`src/rtl/sponge_pkg.sv`:
```
// Shared types and helpers for the sponge block packer: FSM state encoding,
// default pad bytes and the pad-word builder.
package sponge_pkg;

  typedef enum logic [1:0] {
    ABSORB = 2'd0,
    PAD    = 2'd1,
    DRAIN  = 2'd2
  } state_t;

  localparam logic [7:0] DEF_PAD_BEGINNING = 8'h1F;
  localparam logic [7:0] DEF_PAD_ENDING    = 8'h80;
  localparam int         MAX_IN_W          = 1024;

  // Pad word for one slot; the caller keeps the low in_width bits.
  function automatic logic [MAX_IN_W-1:0] pad_word(input int unsigned in_width,
                                                   input logic first,
                                                   input logic is_final,
                                                   input logic [7:0] pad_begin,
                                                   input logic [7:0] pad_end);
    logic [MAX_IN_W-1:0] w;
    logic [9:0]          top;
    w   = '0;
    top = 10'(in_width - 8);
    if (first) w[7:0] = pad_begin;
    if (is_final) w[top +: 8] = w[top +: 8] | pad_end;
    return w;
  endfunction

endpackage

```
`src/rtl/block_out_reg.sv`:
```
// One-entry output register for rate blocks. A block is transferred when
// out_valid && out_ready; load is only raised by the packer when can_load=1.
module block_out_reg #(
  parameter int W = 256
) (
  input  logic         clk,
  input  logic         clear_n,
  input  logic         load,
  input  logic [W-1:0] load_block,
  input  logic         load_last,
  input  logic         out_ready,
  output logic [W-1:0] out_block,
  output logic         out_valid,
  output logic         out_last,
  output logic         can_load
);

  // Free when empty or being emptied this cycle, so load and transfer can overlap.
  assign can_load = !out_valid || out_ready;

  always_ff @(posedge clk or negedge clear_n) begin
    if (!clear_n) begin
      out_block <= '0;
      out_valid <= 1'b0;
      out_last  <= 1'b0;
    end else if (load) begin
      out_block <= load_block;
      out_last  <= load_last;
      out_valid <= 1'b1;
    end else if (out_valid && out_ready) begin
      out_valid <= 1'b0;
      out_last  <= 1'b0;
    end
  end

endmodule

```
`src/rtl/sponge_block_packer.sv`:
```
// Packs IN_WIDTH-bit words into OUT_WIDTH-bit sponge rate blocks with a
// double-buffered output. Define SPONGE_PAD_EN to enable multi-rate padding.
module sponge_block_packer
  import sponge_pkg::*;
#(
  parameter int         IN_WIDTH      = 8,
  parameter int         OUT_WIDTH     = 256,
  parameter int         WORDS         = OUT_WIDTH / IN_WIDTH,
  parameter int         CNT_W         = $clog2(WORDS),
  parameter logic [7:0] PAD_BEGINNING = DEF_PAD_BEGINNING,
  parameter logic [7:0] PAD_ENDING    = DEF_PAD_ENDING
) (
  input  logic                 clk,
  input  logic                 clear_n,
  input  logic [IN_WIDTH-1:0]  in_data,
  input  logic                 in_valid,
  input  logic                 in_last,
  output logic                 in_ready,
  output logic [OUT_WIDTH-1:0] out_block,
  output logic                 out_valid,
  output logic                 out_last,
  input  logic                 out_ready,
  output logic                 start_squeeze,
  output logic [1:0]           dbg_state
);

  localparam logic [CNT_W-1:0] LAST_SLOT = CNT_W'(WORDS - 1);

  state_t               state, state_next;
  logic [OUT_WIDTH-1:0] pack, pack_next;
  logic [CNT_W-1:0]     cnt, cnt_next;
  logic                 full, full_next;
  logic                 last_flag, last_next;
  logic                 can_load, move, in_fire, at_end;
  logic                 write, zero_tail;
  logic [IN_WIDTH-1:0]  word;
`ifdef SPONGE_PAD_EN
  logic                 pad_first, pad_first_next;
  logic [MAX_IN_W-1:0]  pw;
`endif

  assign move      = full && can_load;
  assign at_end    = (cnt == LAST_SLOT);
  assign in_ready  = (state == ABSORB) && (!full || can_load);
  assign in_fire   = in_valid && in_ready;
  assign dbg_state = state;

  always_comb begin
    state_next = state;
    cnt_next   = cnt;
    full_next  = full && !move;
    last_next  = last_flag && !move;
    write      = 1'b0;
    zero_tail  = 1'b0;
    word       = '0;
`ifdef SPONGE_PAD_EN
    pad_first_next = pad_first;
    pw             = '0;
`endif
    case (state)
      ABSORB: begin
        if (in_fire) begin
          write    = 1'b1;
          word     = in_data;
          cnt_next = at_end ? '0 : cnt + 1'b1;
          if (at_end) full_next = 1'b1;
          if (in_last) begin
`ifdef SPONGE_PAD_EN
            state_next     = PAD;
            pad_first_next = 1'b1;
`else
            // Zero the unused tail in the same cycle; the block is final as-is.
            zero_tail  = 1'b1;
            full_next  = 1'b1;
            last_next  = 1'b1;
            cnt_next   = '0;
            state_next = DRAIN;
`endif
          end
        end
      end
`ifdef SPONGE_PAD_EN
      PAD: begin
        if (!full || can_load) begin
          pw             = pad_word(IN_WIDTH, pad_first, at_end, PAD_BEGINNING, PAD_ENDING);
          write          = 1'b1;
          word           = pw[IN_WIDTH-1:0];
          pad_first_next = 1'b0;
          cnt_next       = at_end ? '0 : cnt + 1'b1;
          if (at_end) begin
            full_next  = 1'b1;
            last_next  = 1'b1;
            state_next = DRAIN;
          end
        end
      end
`endif
      DRAIN: begin
        if (!full && out_valid && out_ready && out_last) begin
          state_next = ABSORB;
          cnt_next   = '0;
        end
      end
      default: state_next = ABSORB;
    endcase

    pack_next = pack;
    for (int k = 0; k < WORDS; k++) begin
      if (write && (CNT_W'(k) == cnt))
        pack_next[k*IN_WIDTH +: IN_WIDTH] = word;
      else if (zero_tail && (CNT_W'(k) > cnt))
        pack_next[k*IN_WIDTH +: IN_WIDTH] = '0;
    end
  end

  always_ff @(posedge clk or negedge clear_n) begin
    if (!clear_n) begin
      state         <= ABSORB;
      pack          <= '0;
      cnt           <= '0;
      full          <= 1'b0;
      last_flag     <= 1'b0;
      start_squeeze <= 1'b0;
`ifdef SPONGE_PAD_EN
      pad_first     <= 1'b0;
`endif
    end else begin
      state         <= state_next;
      pack          <= pack_next;
      cnt           <= cnt_next;
      full          <= full_next;
      last_flag     <= last_next;
      start_squeeze <= out_valid && out_ready && out_last;
`ifdef SPONGE_PAD_EN
      pad_first     <= pad_first_next;
`endif
    end
  end

  block_out_reg #(.W(OUT_WIDTH)) u_out (
    .clk       (clk),
    .clear_n   (clear_n),
    .load      (move),
    .load_block(pack),
    .load_last (last_flag),
    .out_ready (out_ready),
    .out_block (out_block),
    .out_valid (out_valid),
    .out_last  (out_last),
    .can_load  (can_load)
  );

endmodule

```
`config.mk`:
```
export PLATFORM = asap7
export DESIGN_NAME = sponge_block_packer
export DESIGN_NICKNAME = d
export VERILOG_FILES = /design/src/rtl/sponge_pkg.sv /design/src/rtl/block_out_reg.sv /design/src/rtl/sponge_block_packer.sv
export SDC_FILE = /design/constraint.sdc
export NUM_CORES = 1
export LEC_CHECK = 0
export ABC_AREA = 1
export CORE_MARGIN = 0.75
export CORE_UTILIZATION = 57
export CORNER = TC
export CTS_CLUSTER_DIAMETER = 25
export DETAILED_ROUTE_END_ITERATION = 8
export DONT_BUFFER_PORTS = 1
export PLACE_DENSITY_LB_ADDON = 0.05
export SETUP_SLACK_MARGIN = 30.0
export SYNTH_ARGS = -nofsm -noshare
export SYNTH_HDL_FRONTEND = slang
export SYNTH_SLANG_ARGS = --single-unit
```
`constraint.sdc`:
```
# times in ps, capacitances in fF
create_clock -name clk -period 390 [get_ports clk]
set_input_delay 19.5 -clock clk [delete_from_list [all_inputs] [get_ports clk]]
set_output_delay 19.5 -clock clk [all_outputs]
set_load 5 [all_outputs]
```
==> results of run 1 <==
==> report_power, final <==
| group | total, W | switching, W | internal, W |
|---|---|---|---|
| combinational | 0.00176 | 0.00128 | 0.000477 |
| sequential | 0.00241 | 0.000333 | 0.00207 |
| clock | 0.00113 | 0.000541 | 0.000592 |
| total | 0.00530 | 0.00216 | 0.00314 |
==> metal layers <==
metal	vias up	wire, µm	track usage
M5	0	199	0.0203
M6	0	0	0
M4	199	957	0.0428
M1	7223	-	-
M3	1485	3500	0.255
M2	11900	2480	0.311
M7	-	0	0
==> cell type report <==
class                      count  area [µm²]
tap                          178        5.19
tie                          524        22.9
multi-input combinational   1179         115
timing repair buffer         162        14.4
sequential                   523         198
inverter                     284        12.7
fill                        3044         202
clock buffer                  42        10.9
clock inverter                 8       0.642
==> cell families (layout without fill, tap and decap cells) <==
logic type / Yosys count / after routing / share of synthesized area
DFF: 523 / 523 / 0.594
and+or+nand+nor: 616 / 616 / 0.168
other: 2 / 524 / 0.000262
AOI/OAI and AO/OA: 562 / 562 / 0.175
xor gates and xnor gates: 1 / 1 / 0.000480
buffers and inverters: 384 / 496 / 0.0631
==> cell usage in the layout, fill, tap and decap left out <==
master,instances
NAND3x2,3
NAND2x1,252
INVx4,6
XNOR2x2,1
BUFx8,10
BUFx2,126
BUFx10,9
NOR2x2,12
INVx2,6
OAI21x1,256
AO21x1,259
BUFx6f,11
OR4x1,5
NOR2x1,280
OAI22x1,23
AND3x1,3
OR2x2,24
INVx5,1
AND4x1,1
OR3x1,15
TIELOx1,1
OA21x2,18
BUFx24,2
AOI21x1,5
AND2x2,9
NAND2x2,6
BUFx16f,26
INVx3,5
AO32x1,1
TIEHIx1,523
INVx1,274
BUFx3,20
DFFASRHQNx1,523
NAND3x1,6
==> registers in the layout (all words and copies together) (netlist names) <==
name and cells:
cnt 5, dbg_state 1, full 1, last_flag 1
pack 256, start_squeeze 1, u_out.out_block 256, u_out.out_last 1
u_out.out_valid 1
==> how the worst max path moves through the flow <==
stage	slack, ps	cells past startpoint	end	from
4_1_cts	23	7	pack[107]	dbg_state[1]
2_1_floorplan	96	8	pack[128]	dbg_state[1]
6_report	29	6	u_out.out_block[36]	u_out.out_valid
3_3_place_gp	36	7	pack[108]	dbg_state[1]
5_1_grt	19	7	pack[83]	dbg_state[1]
3_5_place_dp	33	7	pack[107]	dbg_state[1]
==> metrics by stage <==
stage / setup slack (ps) / total power, W / hold slack (ps) / utilization
3_5_place_dp: 33.1 / 0.00413 / 23.9 / 0.614
2_1_floorplan: 96.3 / 0.00394 / -1.66 / -
5_1_grt: 19.1 / 0.00546 / -80.3 / 0.653
4_1_cts: 23.2 / 0.00529 / -81.0 / 0.647
3_3_place_gp: 36.2 / 0.00411 / 23.3 / 0.614
6_report: 29.4 / 0.00530 / -74.0 / 0.653
==> Yosys cell counts, drive strengths merged, types with 3 or more instances <==
cell	n
AND2	9
AND3	3
AO21	259
AOI21	5
BUF	100
DFFASRHQN	523
INV	284
NAND2	258
NAND3	9
NOR2	292
OA21	18
OAI21	256
OAI22	23
OR2	24
OR3	15
OR4	5
==> what timing repair did <==
action | CTS | global route
hold buffers | 105 | 21
pin swaps | 0 | 2
setup endpoints to repair | 35 | 182
setup buffers | 0 | 10
endpoints found under the hold margin | 596 | 223
==> flow_summary.toml, run 1 <==
[sta]
holdWs_ps = -74.0
slew_headroom = 0.0614
maxSlewViolCount = 0
fin_crit_sh = 0.925
finalSetupViolCount = 0
tns_ps = 0
skew_ps = 13.2
rsz0062_at_grt = "true"
worst_pin_slew_ps = 300
fmax_ghz = 2.77
finalCriticalPeriod_ps = 361
hold_viol = 28

[placement]
place_congestion = 0.566
placed_cell_area_um2 = 357
place_inst = 2713
portBuffers = 0
dp_hpwl_um = 4650

[critical_path]
rr_startpoint = "u_out.out_valid"
rr_worst_depth = 6
path_cells = "NOR2x2 -> NOR2x2 -> INVx4 -> BUFx10 -> NOR2x1 -> AO21x1"
timing.critical_path.buf_inv = 2
cpMostUsedCell = "NOR2x2"
startpoint_type = "flop"
cp.required_ps = 481
end_kind = "flop"
critical_path.max_fanout = 103
arrival_ps = 451
crit_family = "simple AND/OR/NAND/NOR gates"
slowest_stage = "DFFASRHQNx1"
max_stage_delay_ps = 76
regToRegSetupSlack_ps = 29
crit_type = "reg -> reg"
worstReg2RegEnd = "u_out.out_block[36]"

[floorplanning]
dieHeight_um = 25.7
rows = 89
start_util = 0.575
die_w_um = 25.7
dieArea_um2 = 661
core_area_um2 = 581
ios = 275

[synthesis]
synthArstFlopShare = 1.00
seq_area_frac_synth = 0.594
yosysTopAreaCell = "DFFASRHQNx1"
ys_warn_count = 1
synth_seq_cells = 523
synth_top_cell_area_share = 0.594
synthFlopType = "DFFASRHQNx1"
avgSynthCellArea_um2 = 0.160
postSynthCellCount = 2088
synthTopCellsByArea = "DFFASRHQNx1 (59%), OAI21x1 (8.9%), NOR2x1 (7.4%), AO21x1 (6.8%), NAND2x1 (6.6%)"
synth_cell_type_count = 32
synth_area_um2 = 334

[status]
status = "finished with violations"
violations = "hold timing"

[global_routing]
grt_pass1_wl_um = 10800
first_global_vias = 18500
grt_max_degree = 139
grt-ovfl-total = 0
groute.usage.overall = 0.127

[min_path]
hold_path.class = "in -> reg"
whs_path_depth = 2
hold_start = "in_data[3]"
hold_end = "pack[107]"

[cts]
cts_made_buffers = 28
clock_latency_ps = 103
cts-root-buf = "BUFx8"
cts.clk_slew.worst_paths_ps = 19
clkSinkCount = 523
h-tree-depth = 1
cts.path.max_buffers = 3
cts_tree = "done"

[route]
antenna_left = 0
drc = 0
vias = 20800
drt_iter0_drc = 541
wl_um = 7130
routedWlPerCell_um = 2.46
drtPass1Iterations = 4
vias_per_cell = 7.18

[layout]
final_area_um2 = 380
n_antenna_cell = 0
synthToLayoutAreaGrowth_pct = 13.7
final_cells = 2900
nNetsFinal = 2715
layout-drive-gt1-share = 0.108

[flow_run]
max_cap_violations = 0

[pwr]
irDropWorstVdd_uv = 4150
power_per_cell_area_mw_per_mm2 = 14000
power.leakage_nw = 248
Note: power is estimated with default switching activity, not from simulation.
==> inputs of run 2 (changes only) <==
--- a/config.mk
+++ b/config.mk
@@ -13,7 +13,6 @@
 export DETAILED_ROUTE_END_ITERATION = 8
 export DONT_BUFFER_PORTS = 1
 export PLACE_DENSITY_LB_ADDON = 0.05
-export SETUP_SLACK_MARGIN = 30.0
 export SYNTH_ARGS = -nofsm -noshare
 export SYNTH_HDL_FRONTEND = slang
 export SYNTH_SLANG_ARGS = --single-unit
==> flow_summary.toml, run 2 (same netlist as run 1, synthesis figures left out) <==
[status]
status = "finished clean"

[route]
antenna_left = 0
drc = 0
drt_iter0_drc = 535
wl_um = 6890
dr_wl_m3_um = 3390
wl_m4_um = 900
vias_per_cell = 7.25
routedWlPerCell_um = 2.47
wl_m2_um = 2420
drtPass1Iterations = 4
vias = 20200

[pwr]
swShare = 0.407
p_clk_frac = 0.215
seq_power_share = 0.459
p_sw_w = 0.00214
power_per_cell_area_mw_per_mm2 = 14200
comb_power_share = 0.326
power.leakage_nw = 235
irDropWorstVdd_uv = 4460
p_int_w = 0.00311

[layout]
final_cell_mix = "DFFASRHQNx1 (523), TIEHIx1 (523), NOR2x1 (280)"
nNetsFinal = 2606
layout-drive-gt1-share = 0.0712
biggestRegsByFlops = "pack: 256 flops, u_out.out_block: 256 flops, cnt: 5 flops"
final_cells = 2791
n_antenna_cell = 0
synthToLayoutAreaGrowth_pct = 11.1

[floorplanning]
ios = 275
core_area_um2 = 581
die_w_um = 25.7
rows = 89
dieHeight_um = 25.7
start_util = 0.575
dieArea_um2 = 661

[sta]
holdWs_ps = 6.48
maxSlewViolCount = 0
finalSetupViolCount = 0
fmax_ghz = 2.67
worst_pin_slew_ps = 299
rsz0062_at_grt = "false"
fin_crit_sh = 0.962
finalCriticalPeriod_ps = 375
slew_headroom = 0.0662
tns_ps = 0
hold_viol = 0
worst_slack_ps = 14.9
skew_ps = 13.0

[placement]
dp_hpwl_um = 4650
place_congestion = 0.566
dp_slack_ps = 33.1
place_inst = 2713
portBuffers = 0

[critical_path]
critical_path.max_fanout = 16
cp.required_ps = 478
arrival_ps = 463
rr_startpoint = "dbg_state[1]"
end_kind = "flop"
regToRegSetupSlack_ps = 15
worstReg2RegEnd = "pack[9]"
rr_worst_depth = 7
startpoint_type = "flop"
crit_type = "reg -> reg"

[global_routing]
groute.usage.overall = 0.125
grt_max_degree = 139
first_global_vias = 17900
grt-ovfl-total = 0
grt_pass1_wl_um = 10600

[cts]
clkSinkCount = 523
h-tree-depth = 1
clock_latency_ps = 102
cts_made_buffers = 28
cts.path.max_buffers = 3
cts.clk_slew.worst_paths_ps = 20
cts-root-buf = "BUFx8"
cts_tree = "done"

[min_path]
hold_end = "full"
hold_start = "out_ready"
whs_path_depth = 6
hold_path.class = "in -> reg"

[flow_run]
max_cap_violations = 0
[run 2: power groups by stage]
stage                     Sequential, W  Combinational, W  Clock [W]
after CTS                       0.00242           0.00172    0.00114
after detailed placement        0.00245           0.00169          0
after global routing            0.00244           0.00179    0.00118
after floorplan                 0.00239           0.00154          0
final                           0.00241           0.00171    0.00113
after global placement          0.00244           0.00167          0
[run 2: what timing repair did]
action                                  CTS  global route
endpoints found under the setup margin    0            18
hold endpoints to repair                596             2
setup buffers                             0             1
hold buffers                             25             1
[run 2: layout make-up]
type | count | area (µm²)
repair buffers | 53 | 5.93
clock buffers | 42 | 10.9
tie cells | 524 | 22.9
flip-flops and latches | 523 | 198
multi-input cells | 1179 | 115
inverters | 284 | 12.7
fillers | 3061 | 210
clock inverters | 8 | 0.642
well taps | 178 | 5.19
[run 2: worst max-delay path by stage]
stage	from	end	slack [ps]	cells after the start
6_report	dbg_state[1]	pack[9]	15	7
5_1_grt	dbg_state[1]	pack[40]	2	7
4_1_cts	dbg_state[1]	pack[107]	21	7
3_5_place_dp	dbg_state[1]	pack[107]	33	7
3_3_place_gp	dbg_state[1]	pack[108]	36	7
2_1_floorplan	dbg_state[1]	pack[128]	96	8
[run 2: metrics by stage]
step	util	instance area, µm²	power, W
after global routing	0.638	371	0.00542
after CTS	0.637	371	0.00528
final	0.638	371	0.00526
after detailed placement	0.614	357	0.00413
after floorplan	-	357	0.00394
after global placement	0.614	357	0.00411
[run 2: critical path, cell delays in order, from the launching register on]
cell and delay [ps]:
DFFASRHQNx1 78, INVx3 28, AOI21x1 17, BUFx6f 30
NAND3x2 68, NOR2x1 76, NAND2x1 34, OAI21x1 18
[run 2: routing by layer]
metal  share of wire  vias to the layer above  global-route usage
M7                 0                        -                   0
M6                 0                        0                   0
M5             0.027                        0              0.0169
M4              0.13                      190              0.0387
M3              0.49                     1465               0.251
M2              0.35                    11600               0.310
M1                 -                     7005                   -
==> inputs of run 3 (changes only) <==
--- a/config.mk
+++ b/config.mk
@@ -7,12 +7,14 @@
 export LEC_CHECK = 0
 export ABC_AREA = 1
 export CORE_MARGIN = 0.75
-export CORE_UTILIZATION = 57
+export CORE_UTILIZATION = 50
 export CORNER = TC
 export CTS_CLUSTER_DIAMETER = 25
 export DETAILED_ROUTE_END_ITERATION = 8
 export DONT_BUFFER_PORTS = 1
+export GPL_TIMING_DRIVEN = 0
 export PLACE_DENSITY_LB_ADDON = 0.05
+export SLEW_MARGIN = 40
 export SYNTH_ARGS = -nofsm -noshare
 export SYNTH_HDL_FRONTEND = slang
 export SYNTH_SLANG_ARGS = --single-unit
==> flow_summary.toml, run 3 (same netlist as run 1, synthesis figures left out) <==
[status]
status = "finished clean"

[cts]
cts.clk_slew.worst_paths_ps = 20
cts_made_buffers = 28
cts.path.max_buffers = 3
clock_latency_ps = 101
clkSinkCount = 523
cts-root-buf = "BUFx8"
cts_tree = "done"
h-tree-depth = 1

[floorplanning]
dieHeight_um = 27.3
rows = 95
start_util = 0.504
core_area_um2 = 662
dieArea_um2 = 748
die_w_um = 27.3
ios = 275

[placement]
portBuffers = 0
placed_cell_area_um2 = 365
place_congestion = 0.580
place_inst = 2851
dp_hpwl_um = 5270

[critical_path]
rr_worst_depth = 9
max_stage_delay_ps = 82
crit_type = "reg -> reg"
critical_path.max_fanout = 9
rr_startpoint = "dbg_state[1]"
worstSetupStartpoint = "dbg_state[1]"
end_kind = "flop"
regToRegSetupSlack_ps = 26
arrival_ps = 443
cp.required_ps = 469
path_cells = "INVx3 -> AOI21x1 -> BUFx12f -> NAND2x2 -> INVx5 -> NAND2x2 -> OAI21x1 -> OAI21x1 -> BUFx2"
timing.critical_path.buf_inv = 4
slowest_stage = "DFFASRHQNx1"
crit_family = "buffers and inverters"
startpoint_type = "flop"
worstReg2RegEnd = "pack[132]"

[global_routing]
grt_pass1_wl_um = 11100
grt_max_degree = 160
groute.usage.overall = 0.118
first_global_vias = 18900
grt-ovfl-total = 0

[sta]
tns_ps = 0
hold_viol = 0
rsz0062_at_grt = "false"
skew_ps = 9.86
fin_crit_sh = 0.933
finalSetupViolCount = 0
holdWs_ps = 4.27
finalCriticalPeriod_ps = 364
worst_pin_slew_ps = 275
maxSlewViolCount = 0
slew_headroom = 0.141
fmax_ghz = 2.75

[layout]
layout-drive-gt1-share = 0.110
synthToLayoutAreaGrowth_pct = 14.7
nNetsFinal = 2722
final_cells = 2966
final_area_um2 = 383
final_cell_mix = "DFFASRHQNx1 (523), TIEHIx1 (523), NOR2x1 (281)"
biggestRegsByFlops = "pack: 256 flops, u_out.out_block: 256 flops, cnt: 5 flops"
n_antenna_cell = 0

[route]
vias_per_cell = 7.02
drc = 0
drt_iter0_drc = 465
antenna_left = 0
wl_um = 7350
vias = 20800
drtPass1Iterations = 4
routedWlPerCell_um = 2.48

[pwr]
irDropWorstVdd_uv = 4790
power.leakage_nw = 251
total_power_w = 0.00533
power_per_cell_area_mw_per_mm2 = 13900

[min_path]
hold_path.class = "in -> async"

[flow_run]
max_cap_violations = 0
[run 3: changes by cell type in the layout (fill, tap and decap cells not counted), sizes merged]
cell / previous run / this run
BUF: 95 / 210
[run 3: how the worst max path moves through the flow]
stage           endpoint  slack, ps  cells past startpoint
2_1_floorplan  pack[128]         96                      8
3_3_place_gp    pack[68]         52                      8
3_5_place_dp    pack[70]         51                      8
4_1_cts        pack[132]         34                      9
5_1_grt        pack[132]         16                      9
6_report       pack[132]         26                      9
[run 3: through the flow]
step / setup slack (ps) / utilization
final: 26.1 / 0.579
after global routing: 16.1 / 0.579
after CTS: 33.6 / 0.576
after detailed placement: 50.8 / 0.551
after global placement: 51.8 / 0.549
after floorplan: 96.3 / -
[run 3: report_power, final]
group | switching (W) | internal (W)
combinational | 0.00130 | 0.000487
clock | 0.000544 | 0.000599
sequential | 0.000320 | 0.00208
total | 0.00217 | 0.00316
[run 3: routing by layer]
metal | wire (µm) | global-route usage | vias to the layer above
M4 | 841 | 0.0361 | 205
M3 | 3600 | 0.242 | 1315
M6 | 0 | 0 | 0
M2 | 2740 | 0.290 | 12100
M7 | 0 | 0 | -
M1 | - | - | 7237
M5 | 164 | 0.0122 | 0
[run 3: area by class of cell]
cell class | count | area, µm²
Fill cell | 3535 | 279
Sequential cell | 523 | 198
Multi-Input combinational cell | 1179 | 115
Tie cell | 524 | 22.9
Inverter | 284 | 12.6
Clock buffer | 41 | 11.0
Buffer | 100 | 8.44
Timing Repair Buffer | 69 | 7.79
Tap cell | 238 | 6.94
Clock inverter | 8 | 0.642
[run 3: repair_timing]
action / in CTS / in global routing
endpoints found under the hold margin: 380 / 0
hold buffers: 62 / 0
setup buffers: 0 / 0
[run 3: tightest hold or removal path: cells and delay by family]
kind                   cells  cell delay [ps]
buffers and inverters      6              119
